`src/rtl/softmax_div_seq_if.sv`:
```
// Handshake bus for the softmax divider: input pair, result payload and status.
interface softmax_div_seq_if;
   localparam int unsigned XW = 8;
   localparam int unsigned YW = 32;

   logic          in_valid;
   logic          in_ready;
   logic [XW-1:0] x;
   logic [YW-1:0] y;
   logic          out_valid;
   logic          out_ready;
   logic [XW-1:0] q;
   logic [YW-1:0] r;
   logic          ovf;
   logic          dz;
   logic          busy;

   modport master (
      output in_valid, x, y, out_ready,
      input  in_ready, out_valid, q, r, ovf, dz, busy
   );

   modport slave (
      input  in_valid, x, y, out_ready,
      output in_ready, out_valid, q, r, ovf, dz, busy
   );
endinterface

```
`src/rtl/softmax_div_seq.sv`:
```
// Sequential restoring divider: q = floor(x*2^31 / y), one quotient bit per cycle,
// with zero-divisor and quotient-saturation short paths.
module softmax_div_seq (
   input  logic             clk,
   input  logic             rst_n,
   softmax_div_seq_if.slave bus
);
   localparam int unsigned XW    = 8;
   localparam int unsigned YW    = 32;
   localparam int unsigned NW    = 39;
   localparam int unsigned CW    = 6;
   localparam int unsigned STEPS = 8;

   typedef enum logic [1:0] {
      IDLE = 2'd0,
      CALC = 2'd1,
      DONE = 2'd2
   } state_e;

   state_e        state_q, state_d;
   logic [CW-1:0] cnt_q, cnt_d;
   logic [YW-1:0] y_q, y_d;
   logic [YW-1:0] rem_q, rem_d;
   logic [XW-1:0] dvd_q, dvd_d;
   logic [XW-1:0] quo_q, quo_d;
   logic [XW-1:0] q_q, q_d;
   logic [YW-1:0] r_q, r_d;
   logic          ovf_q, ovf_d;
   logic          dz_q, dz_d;

   logic [NW-1:0] n_c;
   logic          accept_c;
   logic          sat_c;
   logic [YW:0]   shl_c;
   logic [YW-1:0] diff_c;
   logic          bit_c;

   // Dividend is x scaled by 2^31; its top 31 bits seed the remainder, low 8 bits are shifted in.
   assign n_c      = {bus.x, 31'd0};
   assign accept_c = bus.in_valid && bus.in_ready;
   // N >= 256*y  <=>  floor(N/256) >= y, since y is an integer.
   assign sat_c    = (YW+1)'(n_c[NW-1:XW]) >= {1'b0, bus.y};

   // One restoring step over the 33-bit shifted partial remainder.
   assign shl_c  = {rem_q, dvd_q[XW-1]};
   assign bit_c  = shl_c >= {1'b0, y_q};
   assign diff_c = shl_c[YW-1:0] - y_q;

   always_ff @(posedge clk) begin
      if (!rst_n) begin
         state_q <= IDLE;
         cnt_q   <= '0;
         y_q     <= '0;
         rem_q   <= '0;
         dvd_q   <= '0;
         quo_q   <= '0;
         q_q     <= '0;
         r_q     <= '0;
         ovf_q   <= 1'b0;
         dz_q    <= 1'b0;
      end else begin
         state_q <= state_d;
         cnt_q   <= cnt_d;
         y_q     <= y_d;
         rem_q   <= rem_d;
         dvd_q   <= dvd_d;
         quo_q   <= quo_d;
         q_q     <= q_d;
         r_q     <= r_d;
         ovf_q   <= ovf_d;
         dz_q    <= dz_d;
      end
   end

   always_comb begin
      state_d = state_q;
      cnt_d   = cnt_q;
      y_d     = y_q;
      rem_d   = rem_q;
      dvd_d   = dvd_q;
      quo_d   = quo_q;
      q_d     = q_q;
      r_d     = r_q;
      ovf_d   = ovf_q;
      dz_d    = dz_q;

      unique case (state_q)
         IDLE: begin
            if (accept_c) begin
               if (bus.y == '0) begin
                  state_d = DONE;
                  q_d     = '1;
                  r_d     = '0;
                  dz_d    = 1'b1;
                  ovf_d   = 1'b0;
               end else if (sat_c) begin
                  state_d = DONE;
                  q_d     = '1;
                  r_d     = '0;
                  dz_d    = 1'b0;
                  ovf_d   = 1'b1;
               end else begin
                  state_d = CALC;
                  cnt_d   = '0;
                  y_d     = bus.y;
                  rem_d   = YW'(n_c[NW-1:XW]);
                  dvd_d   = n_c[XW-1:0];
                  quo_d   = '0;
               end
            end
         end
         CALC: begin
            rem_d = bit_c ? diff_c : shl_c[YW-1:0];
            quo_d = {quo_q[XW-2:0], bit_c};
            dvd_d = {dvd_q[XW-2:0], 1'b0};
            cnt_d = cnt_q + CW'(1);
            if (cnt_q == CW'(STEPS - 1)) begin
               state_d = DONE;
               q_d     = quo_d;
               r_d     = rem_d;
               ovf_d   = 1'b0;
               dz_d    = 1'b0;
            end
         end
         DONE: begin
            if (bus.out_ready) begin
               state_d = IDLE;
            end
         end
         default: begin
            state_d = IDLE;
         end
      endcase
   end

   assign bus.in_ready  = rst_n && (state_q == IDLE);
   assign bus.out_valid = (state_q == DONE);
   assign bus.busy      = (state_q != IDLE);
   assign bus.q         = q_q;
   assign bus.r         = r_q;
   assign bus.ovf       = ovf_q;
   assign bus.dz        = dz_q;
endmodule

```
`src/flat_wrapper.sv`:
```
// flat-port wrapper written by rule: the top's interface ports become plain ports
module softmax_div_seq_flat 
  (clk, rst_n, bus_in_valid, bus_x, bus_y, bus_out_ready, bus_in_ready, bus_out_valid, bus_q, bus_r, bus_ovf, bus_dz, bus_busy);
  softmax_div_seq_if bus_i ();
  input  logic clk;
  input  logic rst_n;
  input wire logic [$bits(bus_i.in_valid)-1:0] bus_in_valid;
  input wire logic [$bits(bus_i.x)-1:0] bus_x;
  input wire logic [$bits(bus_i.y)-1:0] bus_y;
  input wire logic [$bits(bus_i.out_ready)-1:0] bus_out_ready;
  output wire logic [$bits(bus_i.in_ready)-1:0] bus_in_ready;
  output wire logic [$bits(bus_i.out_valid)-1:0] bus_out_valid;
  output wire logic [$bits(bus_i.q)-1:0] bus_q;
  output wire logic [$bits(bus_i.r)-1:0] bus_r;
  output wire logic [$bits(bus_i.ovf)-1:0] bus_ovf;
  output wire logic [$bits(bus_i.dz)-1:0] bus_dz;
  output wire logic [$bits(bus_i.busy)-1:0] bus_busy;
  assign bus_i.in_valid = bus_in_valid;
  assign bus_i.x = bus_x;
  assign bus_i.y = bus_y;
  assign bus_i.out_ready = bus_out_ready;
  assign bus_in_ready = bus_i.in_ready;
  assign bus_out_valid = bus_i.out_valid;
  assign bus_q = bus_i.q;
  assign bus_r = bus_i.r;
  assign bus_ovf = bus_i.ovf;
  assign bus_dz = bus_i.dz;
  assign bus_busy = bus_i.busy;
  softmax_div_seq u_core (.clk(clk), .rst_n(rst_n), .bus(bus_i));
endmodule
```
`config.mk`:
```
export PLATFORM = asap7
export DESIGN_NAME = softmax_div_seq_flat
export DESIGN_NICKNAME = d
export VERILOG_FILES = /design/src/rtl/softmax_div_seq_if.sv /design/src/rtl/softmax_div_seq.sv /design/src/flat_wrapper.sv
export SDC_FILE = /design/constraint.sdc
export NUM_CORES = 1
export LEC_CHECK = 0
export BUFFER_PORTS_ARGS = -buffer_cell BUFx2_ASAP7_75t_R
export CAP_MARGIN = 20
export CORE_ASPECT_RATIO = 1.1
export CORE_MARGIN = 1
export CORE_UTILIZATION = 60
export CORNER = TC
export DETAILED_ROUTE_END_ITERATION = 8
export HOLD_SLACK_MARGIN = 12.0
export PLACE_DENSITY = 0.87
export SLEW_MARGIN = 20
export SYNTH_ARGS = -nofsm -noshare
export SYNTH_HDL_FRONTEND = slang
export SYNTH_SLANG_ARGS = --single-unit
```
`constraint.sdc`:
```
# times in ps, capacitances in fF
create_clock -name clk -period 555 [get_ports clk]
set_input_delay 111 -clock clk [delete_from_list [all_inputs] [get_ports clk]]
set_output_delay 111 -clock clk [all_outputs]
set_load 1 [all_outputs]
```
==> results of run 1 <==
==> power groups by stage <==
| stage | clock network (mW) | logic, mW | registers, mW |
|---|---|---|---|
| after floorplan | 0 | 0.450 | 0.324 |
| after CTS | 0.333 | 0.501 | 0.323 |
| final | 0.333 | 0.507 | 0.323 |
| after global placement | 0 | 0.494 | 0.330 |
| after global routing | 0.341 | 0.525 | 0.324 |
| after detailed placement | 0 | 0.497 | 0.331 |
==> per-layer routing <==
metal,vias up,track usage (%),part of all wire (%)
M4,101,2.52,11
M7,-,0.0645,0
M3,734,26.6,50
M5,2,3.48,2.9
M6,0,0,0.035
M1,3697,-,-
M2,5293,29.1,36
==> final cells by class <==
type | count | area [sq um]
Clock inverter | 8 | 1.01
Multi-Input combinational cell | 714 | 78.7
Tap cell | 110 | 3.21
Sequential cell | 121 | 35.3
Timing Repair Buffer | 101 | 7.79
Fill cell | 1010 | 66.5
Inverter | 115 | 5.07
Clock buffer | 23 | 5.31
==> metrics by stage <==
step / utilization [%] / cells / setup WS (ps) / hold slack, ps
after floorplan: - / 1012 / 110 / 65.8
after global placement: 64.1 / 1161 / 69.1 / 68.1
after detailed placement: 64.1 / 1161 / 65.7 / 68.1
after CTS: 67.2 / 1192 / 71.4 / 50.5
after global routing: 67.2 / 1192 / 52.6 / 47.3
final: 67.2 / 1192 / 64.8 / 51.2
==> worst register-to-register path, stage by stage (launching register included) <==
cell,delay [ps]
DFFHQNx1,77
XNOR2x1,37
AND2x2,28
OR3x1,23
AO32x1,50
AO21x2,38
AO211x2,56
AO21x1,66
NOR2x1,30
OR4x1,40
OA211x2,36
==> cell usage after synthesis (all sizes together) <==
cell type    n  area, sq um
DFFHQN     121         35.3
INV        115         5.07
OA211      102         11.9
NAND2       77         6.85
OA21        72         7.35
AND3        67         5.86
AND2        66         5.89
BUF         62         5.23
XNOR2       56         9.07
OR3         42         3.67
AO21        41         3.60
AND4        20         2.04
OR2         17         1.49
OR4         17         1.74
NOR2        16         1.40
AO221       14         2.04
OAI21       14         1.63
AO22        13         1.71
AOI21       10         1.17
MAJ         10         1.31
AO32         8        0.933
AOI211       8         1.40
AO211        5         1.17
OA31         5         1.09
XOR2         5        0.802
NOR3         4        0.773
OA22         4        0.583
OAI22        4        0.583
OR5          4        0.467
AND5         3        0.350
NAND3        3        0.481
AOI221       2        0.408
AOI22        2        0.292
AO31         1        0.233
FA           1        0.204
OA222        1        0.175
==> worst max path at each step <==
stage / from / endpoint / slack [ps] / cells after the start
global route: u_core.y_q[4] / u_core.bus.r[31] / 53 / 10
finish: u_core.y_q[4] / u_core.bus.r[27] / 65 / 10
CTS: u_core.y_q[4] / u_core.bus.r[27] / 71 / 10
floorplan: bus_y[9] / u_core.bus.q[1] / 110 / 11
detailed placement: bus_y[9] / u_core.bus.dz / 66 / 12
global placement: bus_y[22] / u_core.bus.r[12] / 69 / 12
==> cell families after synthesis <==
family,after synthesis
flops,121
xor+xnor,61
compound gates,306
fa+ha+maj,11
simple gates,336
buf+inv,177
==> registers in the layout, summed over array words and instances (netlist names) <==
register	cells
u_core.bus.ovf	1
u_core.y_q	32
u_core.quo_q	7
u_core.bus.dz	1
u_core.bus.q	8
u_core.cnt_q	6
u_core.rem_q	32
u_core.state_q	2
u_core.bus.r	32
==> impl_metrics.yaml, run 1 <==
drt:
  route.m4.wl_um: 308
  avgViaCountPerCell: 8.24
  wl_per_cell_um: 2.37
  drt_pre_antenna_iters: 6
  route.detailed.drc: 0
  wl_m2_um: 1010
  drtAntennaViolNets: 0
  routed_wl_um: 2830
  first_iter_violations: 279
  route.m3.wl_um: 1420
  via_count: 9827
synthesis:
  ys_ff_latch: 121
  synth-adder-area-share_pct: 1.22
  ys_types: 46
  synth_simple_gate_area_share_pct: 25.0
  synthCells: 1012
  ys_seq_area_share_pct: 28.4
  netlist_area_sq_um: 124
  syn_nets: 1057
  synth_warnings: 1
  synth_comb_area_leader: "compound AO/OA/AOI/OAI gates"
  avgSynthCellArea_sq_um: 0.123
  synth_xor_area_share_pct: 7.94
  synth_compound_area_share_pct: 29.2
cts:
  cts_max_level: 4
  clkLatencyLatePin_ps: 89
  cts_resized: 0
  cts_max_path_buffers: 2
  clk_pin_slew_ps: 17
  cts_root_buf: "BUFx4"
  hold_buffers: 0
  cts_setup_buffers: 0
  cts_tree: "done"
  clock-sinks: 121
  numCtsBuffers: 17
worst_setup_path:
  r2r_cells: 10
  crit_slowest_cell: "DFFHQNx1"
  cp.arrival_ps: 566
  critPathRequiredTime_ps: 631
  cp-start-kind: "flop"
  worst-path-buf-inv: 0
  r2r_slack_ps: 65
  worstSetupPathType: "reg2reg"
  cp_cell_sequence: "XNOR2x1 -> AND2x2 -> OR3x1 -> AO32x1 -> AO21x2 -> AO211x2 -> AO21x1 -> NOR2x1 -> OR4x1 -> OA211x2"
  reg2reg_from: "u_core.y_q[4]"
  max_stage_delay_ps: 77
  worstSetupEndpointType: "flop"
  cp_max_fo: 12
  r2r_end: "u_core.bus.r[27]"
  path_delay_family: "compound AO/OA/AOI/OAI gates"
final_layout:
  final_common_cell: "DFFHQNx1"
  mostFrequentLayoutCells: "121 x DFFHQNx1, 112 x INVx1, 102 x OA211x2"
  nNetsFinal: 1115
  stdcell_area_sq_um: 136
  antenna_cells: 0
  layout-drive-gt1-share_pct: 44.2
  syn_to_final_growth_pct: 9.73
floorplan:
  die_w_um: 15.7
  rows: 55
  dieArea_sq_um: 269
  die_h_um: 17.1
  start_util_pct: 61.2
  ios: 89
  core_sq_um: 203
grt:
  groute.usage.overall_pct: 12.7
  grt_pass1_wl_um: 4400
  overflow: 0
  grt_max_degree: 76
  grt_pass1_vias: 8827
sta:
  worst_slew_pin_slew_ps: 146
  fmax_ghz: 2.04
  relSlewSlack_pct: 54.5
  drv_slew: 0
  hold_viol: 0
  fin_skew_ps: 9.43
  rsz0062_at_grt: "false"
  final.setup.tns_ps: 0
  min_period_ps: 490
  period_share_pct: 88.3
  setup-violations-final: 0
power_and_ir_drop:
  ir_drop_mv: 2.60
  powerDensity_nw_per_um2: 8530
  switchingPower_mw: 0.402
  p_leak_nw: 126
  p_comb_share_pct: 43.6
  p_sw_share_pct: 34.5
  p_int_mw: 0.762
  power_mw: 1.16
  clkPwrFrac_pct: 28.6
  pwr-share-seq_pct: 27.8
worst_hold_path:
  holdPathEnd: "u_core.state_q[1]"
  hold_depth: 3
  min_path_type: "in2reg"
  min_from: "bus_out_ready"
status:
  status: "completed"
place:
  dpl_cell_area_sq_um: 130
  routabilityCongestion: 0.598
  dpl.hpwl_um: 1970
  port-buffer-count: 88
run:
  maxCapViolations: 0
Note: power is estimated with default switching activity, not from simulation.
==> inputs of run 2 (changes only) <==
CELL_PAD_IN_SITES_DETAIL_PLACEMENT = 0   (was not set)
CELL_PAD_IN_SITES_GLOBAL_PLACEMENT = 1   (was not set)
CORE_MARGIN = 2.5   (was 1)
CORE_UTILIZATION = 48   (was 60)
PLACE_DENSITY = 0.88   (was 0.87)
==> impl_metrics.yaml, run 2 (synthesis gave the netlist of run 1 again) <==
status:
  status: "completed"
sta:
  relSlewSlack_pct: 37.0
  drv_slew: 0
  worst_slew_pin_slew_ps: 202
  final.setup.tns_ps: 0
  fmax_ghz: 2.04
  period_share_pct: 88.4
  setup-violations-final: 0
  hold_viol: 0
  rsz0062_at_grt: "false"
  min_period_ps: 490
  timing.hold.ws_ps: 50.0
  fin_skew_ps: 9.15
worst_setup_path:
  crit_slowest_cell: "DFFHQNx1"
  path_delay_family: "compound AO/OA/AOI/OAI gates"
  cp-start-kind: "flop"
  worst-path-buf-inv: 0
  max_stage_delay_ps: 78
  critPathRequiredTime_ps: 633
  cp.arrival_ps: 569
  cp_max_fo: 12
  cp_cell_sequence: "XNOR2x1 -> AND2x2 -> OR3x1 -> AO32x1 -> AO21x2 -> AO211x2 -> AO21x1 -> NOR2x1 -> OR4x1 -> OA211x2"
  worstSetupEndpointType: "flop"
  worstSetupPathType: "reg2reg"
final_layout:
  antenna_cells: 0
  nFillCells: 1344
  final_common_cell: "DFFHQNx1"
  mostFrequentLayoutCells: "121 x DFFHQNx1, 112 x INVx1, 102 x OA211x2"
  area.sequential_sq_um: 35.3
  multi_input_area_sq_um: 78.7
  layout-drive-gt1-share_pct: 44.5
  syn_to_final_growth_pct: 10.1
  finish.utilization_pct: 54.3
  stdcell_area_sq_um: 137
  nNetsFinal: 1120
place:
  dpl.hpwl_um: 2240
  dpl_cell_area_sq_um: 131
  routabilityCongestion: 0.595
  port-buffer-count: 88
drt:
  via_count: 9747
  drtAntennaViolNets: 0
  first_iter_violations: 247
  route.detailed.drc: 0
  drt_pre_antenna_iters: 4
  avgViaCountPerCell: 8.06
  routed_wl_um: 3050
  wl_per_cell_um: 2.52
cts:
  cts_root_buf: "BUFx4"
  cts_setup_buffers: 0
  cts_max_level: 4
  cts_max_path_buffers: 2
  numCtsBuffers: 17
  cts_resized: 0
  clock-sinks: 121
  hold_buffers: 0
  clk_pin_slew_ps: 17
  cts_tree: "done"
  clkLatencyLatePin_ps: 89
floorplan:
  rows: 61
  start_util_pct: 49.4
  dieArea_sq_um: 445
  die_w_um: 20.3
  core_sq_um: 252
  die_h_um: 21.9
  ios: 89
worst_hold_path:
  min_path_type: "in2reg"
power_and_ir_drop:
  powerDensity_nw_per_um2: 8360
  power_mw: 1.14
  p_leak_nw: 126
  ir_drop_mv: 2.89
grt:
  overflow: 0
  grt_pass1_wl_um: 4600
  groute.usage.overall_pct: 8.02
  grt_pass1_vias: 8647
  grt_max_degree: 82
run:
  maxCapViolations: 0
==> run 2: cell count changes in the layout (fill, tap and decap cells not counted), sizes merged <==
cell,change
BUF,+2
CKINVDC,+1
INV,+3
==> run 2: metrics by stage <==
stage / std cells / worst slack [ps]
2_1_floorplan: 1012 / 110
3_3_place_gp: 1178 / 47.9
3_5_place_dp: 1178 / 40.6
4_1_cts: 1210 / 66.0
5_1_grt: 1210 / 50.0
6_report: 1210 / 64.5
==> run 2: worst reg2reg max path, delay by kind of cell (launching register included) <==
kind	cells	stage delay (ps)
flops	1	78
simple gates	4	119
xor+xnor	1	37
compound gates	5	248
==> run 2: routing by layer <==
layer	track usage (%)	part of all wire, %	routed length, um	vias up
M7	0	0	0	-
M6	0	0	0	0
M5	2.73	3.8	117	0
M4	2.50	9.6	292	94
M3	15.9	48	1480	558
M2	18.0	38	1170	5390
M1	-	-	-	3705
==> run 2: area by class of cell <==
type | count | share of cell area [%]
clock buffers | 20 | 3.25
clock inverters | 12 | 1.19
inverters | 115 | 3.71
multi-input cells | 714 | 57.5
flip-flops and latches | 121 | 25.8
well taps | 122 | 2.60
repair buffers | 106 | 5.93
==> run 2: final timing paths <==
check                  startpoint           endpoint  slack (ps)  cells past startpoint
setup / recovery    u_core.y_q[4]   u_core.bus.r[27]          65                     10
setup reg to reg    u_core.y_q[4]   u_core.bus.r[27]          65                     10
hold / removal      bus_out_ready  u_core.state_q[1]          50                      3
hold reg to reg   u_core.cnt_q[5]    u_core.cnt_q[5]          69                      2
==> run 2: report_power, final <==
group	internal [mW]	total, mW	switching [mW]
registers	0.296	0.322	0.0265
clock network	0.182	0.313	0.131
logic	0.255	0.508	0.253
==> inputs of run 3 (changes only) <==
ABC_AREA = 1   (was not set)
CORE_UTILIZATION = 49   (was 48)
CTS_BUF_LIST = BUFx4_ASAP7_75t_R BUFx8_ASAP7_75t_R   (was not set)
GPL_ROUTABILITY_DRIVEN = 0   (was not set)
PLACE_DENSITY = 0.9   (was 0.88)
==> impl_metrics.yaml, run 3 <==
status:
  status: "completed"
sta:
  final.setup.tns_ps: 0
  period_share_pct: 78.2
  setup_ws_ps: 121
  setup-violations-final: 0
  relSlewSlack_pct: 33.8
  fin_skew_ps: 5.29
  worst_slew_pin_slew_ps: 212
  min_period_ps: 434
  fmax_ghz: 2.30
  rsz0062_at_grt: "false"
  hold_viol: 0
  timing.hold.ws_ps: 55.1
  drv_slew: 0
worst_hold_path:
  hold_depth: 3
  min_path_type: "in2reg"
  holdPathEnd: "u_core.y_q[19]"
  min_from: "bus_y[19]"
power_and_ir_drop:
  powerDensity_nw_per_um2: 7520
  switchingPower_mw: 0.530
  p_comb_share_pct: 51.0
  p_sw_share_pct: 45.2
  p_int_mw: 0.641
  clkPwrFrac_pct: 21.2
  pwr-share-seq_pct: 27.8
  p_leak_nw: 134
  ir_drop_mv: 2.47
  power_mw: 1.17
cts:
  cts_resized: 0
  clkLatencyLatePin_ps: 81
  numCtsBuffers: 17
  cts_tree: "done"
  cts_max_level: 4
  cts_setup_buffers: 0
  clock-sinks: 121
  cts_max_path_buffers: 2
  hold_buffers: 0
  clk_pin_slew_ps: 19
  cts_root_buf: "BUFx4"
synthesis:
  netlist_top_cells_area: "DFFHQNx1 25%, AOI21x1 16%, NOR2x1 11%"
  synth_flop_cell: "DFFHQNx1"
  yosysTopAreaCell: "DFFHQNx1"
  synthMostInstantiatedCell: "INVx1"
  synth_warnings: 1
  netlist.area_leader.share_pct: 24.7
  synthTopCellsByCount: "209 x INVx1, 191 x AOI21x1, 176 x NOR2x1"
  syn_nets: 1301
  netlist_area_sq_um: 143
  ys_types: 35
  ys_seq_area_share_pct: 24.7
  ys_ff_latch: 121
  avgSynthCellArea_sq_um: 0.114
  synthCells: 1256
  async_flop_share_pct: 0
place:
  dp_slack_ps: 110
  port-buffer-count: 88
  dpl.hpwl_um: 2380
  dp_cells: 1429
worst_setup_path:
  crit_slowest_cell: "DFFHQNx1"
  cp-start-kind: "flop"
  worst-path-buf-inv: 2
  r2r_end: "u_core.rem_q[1]"
  cpMostUsedCell: "AOI21x1"
  r2r_slack_ps: 121
  cp_max_fo: 19
  worstSetupPathType: "reg2reg"
  critPathRequiredTime_ps: 616
  max_stage_delay_ps: 74
  cp.arrival_ps: 495
  reg2reg_from: "u_core.y_q[7]"
  cp_cell_sequence: "XOR2x2 -> NOR2x1 -> NAND2x1 -> INVx2 -> AOI21x1 -> OAI21x1 -> NAND2x1 -> NAND3x2 -> INVx5 -> AOI21x1 -> AOI21x1"
  worstSetupEndpointType: "flop"
  r2r_cells: 11
  path_delay_family: "simple AND/OR/NAND/NOR gates"
drt:
  first_iter_violations: 115
  route.m3.wl_um: 1440
  route.detailed.drc: 0
  via_count: 9956
  drt_pre_antenna_iters: 2
  wl_m2_um: 1150
  routed_wl_um: 2930
  drtAntennaViolNets: 0
  avgViaCountPerCell: 6.81
  route.m4.wl_um: 275
  wl_per_cell_um: 2.00
final_layout:
  final_common_cell: "INVx1"
  layout-drive-gt1-share_pct: 20.1
  syn_to_final_growth_pct: 8.95
  nNetsFinal: 1365
  fin_cells: 1463
  nFillCells: 1555
  antenna_cells: 0
  mostFrequentLayoutCells: "207 x INVx1, 191 x AOI21x1, 176 x NOR2x1"
floorplan:
  die_w_um: 21.3
  start_util_pct: 50.3
  rows: 65
  core_sq_um: 284
  ios: 89
  die_h_um: 22.9
  dieArea_sq_um: 488
grt:
  grt_max_degree: 57
  grt_pass1_vias: 9247
  overflow: 0
  groute.usage.overall_pct: 7.28
  grt_pass1_wl_um: 4630
run:
  maxCapViolations: 0
## run 3: area by class of cell
class	count	area, sq um	share of cell area [%]
inverter	213	9.49	6.09
clock inverter	15	2.86	1.83
clock buffer	17	2.90	1.86
timing repair buffer	101	8.14	5.22
tap	130	3.79	2.43
multi-input combinational	866	93.4	59.9
sequential	121	35.3	22.6
## run 3: metal layers
layer	up-vias	GRT usage, %	share of wire [%]
M3	400	14.8	49
M7	-	0	0
M5	0	1.68	2.0
M4	64	2.79	9.4
M2	5400	15.9	39
M1	4092	-	-
M6	0	0	0
## run 3: per-stage QoR
step / utilization [%] / cell area, sq um
4_1_cts: 54.6 / 155
3_3_place_gp: 52.6 / 149
6_report: 54.8 / 156
2_1_floorplan: - / 143
5_1_grt: 54.8 / 156
3_5_place_dp: 52.6 / 149
## run 3: logic make-up after synthesis
family	count (synthesis)	share of synthesized area, %
adder cells (fa/ha/maj)	4	0.418
XOR/XNOR	75	8.43
flip-flops	121	24.7
buffers and inverters	269	10.1
AO/OA/AOI/OAI	397	31.2
AND/OR/NAND/NOR	390	25.2
## run 3: power by group through the flow
stage	clock network (mW)	logic [mW]	registers [mW]
after floorplan	0	0.537	0.328
after global routing	0.260	0.628	0.328
final	0.248	0.597	0.326
after CTS	0.252	0.599	0.326
after detailed placement	0	0.598	0.336
after global placement	0	0.595	0.335
## run 3: worst min-delay path: cells and delay by family
family,cells,cell delay [ps]
compound gates,2,20
buf+inv,1,17
## run 3: how the worst max path moves through the flow
stage	from	endpoint	slack [ps]	depth (start not counted)
global placement	bus_x[1]	u_core.cnt_q[0]	114	10
floorplan	bus_x[1]	u_core.rem_q[18]	159	11
finish	u_core.y_q[7]	u_core.rem_q[1]	121	11
global route	u_core.rem_q[11]	u_core.rem_q[3]	103	12
detailed placement	bus_x[1]	u_core.cnt_q[0]	110	10
CTS	u_core.y_q[7]	u_core.rem_q[1]	128	11
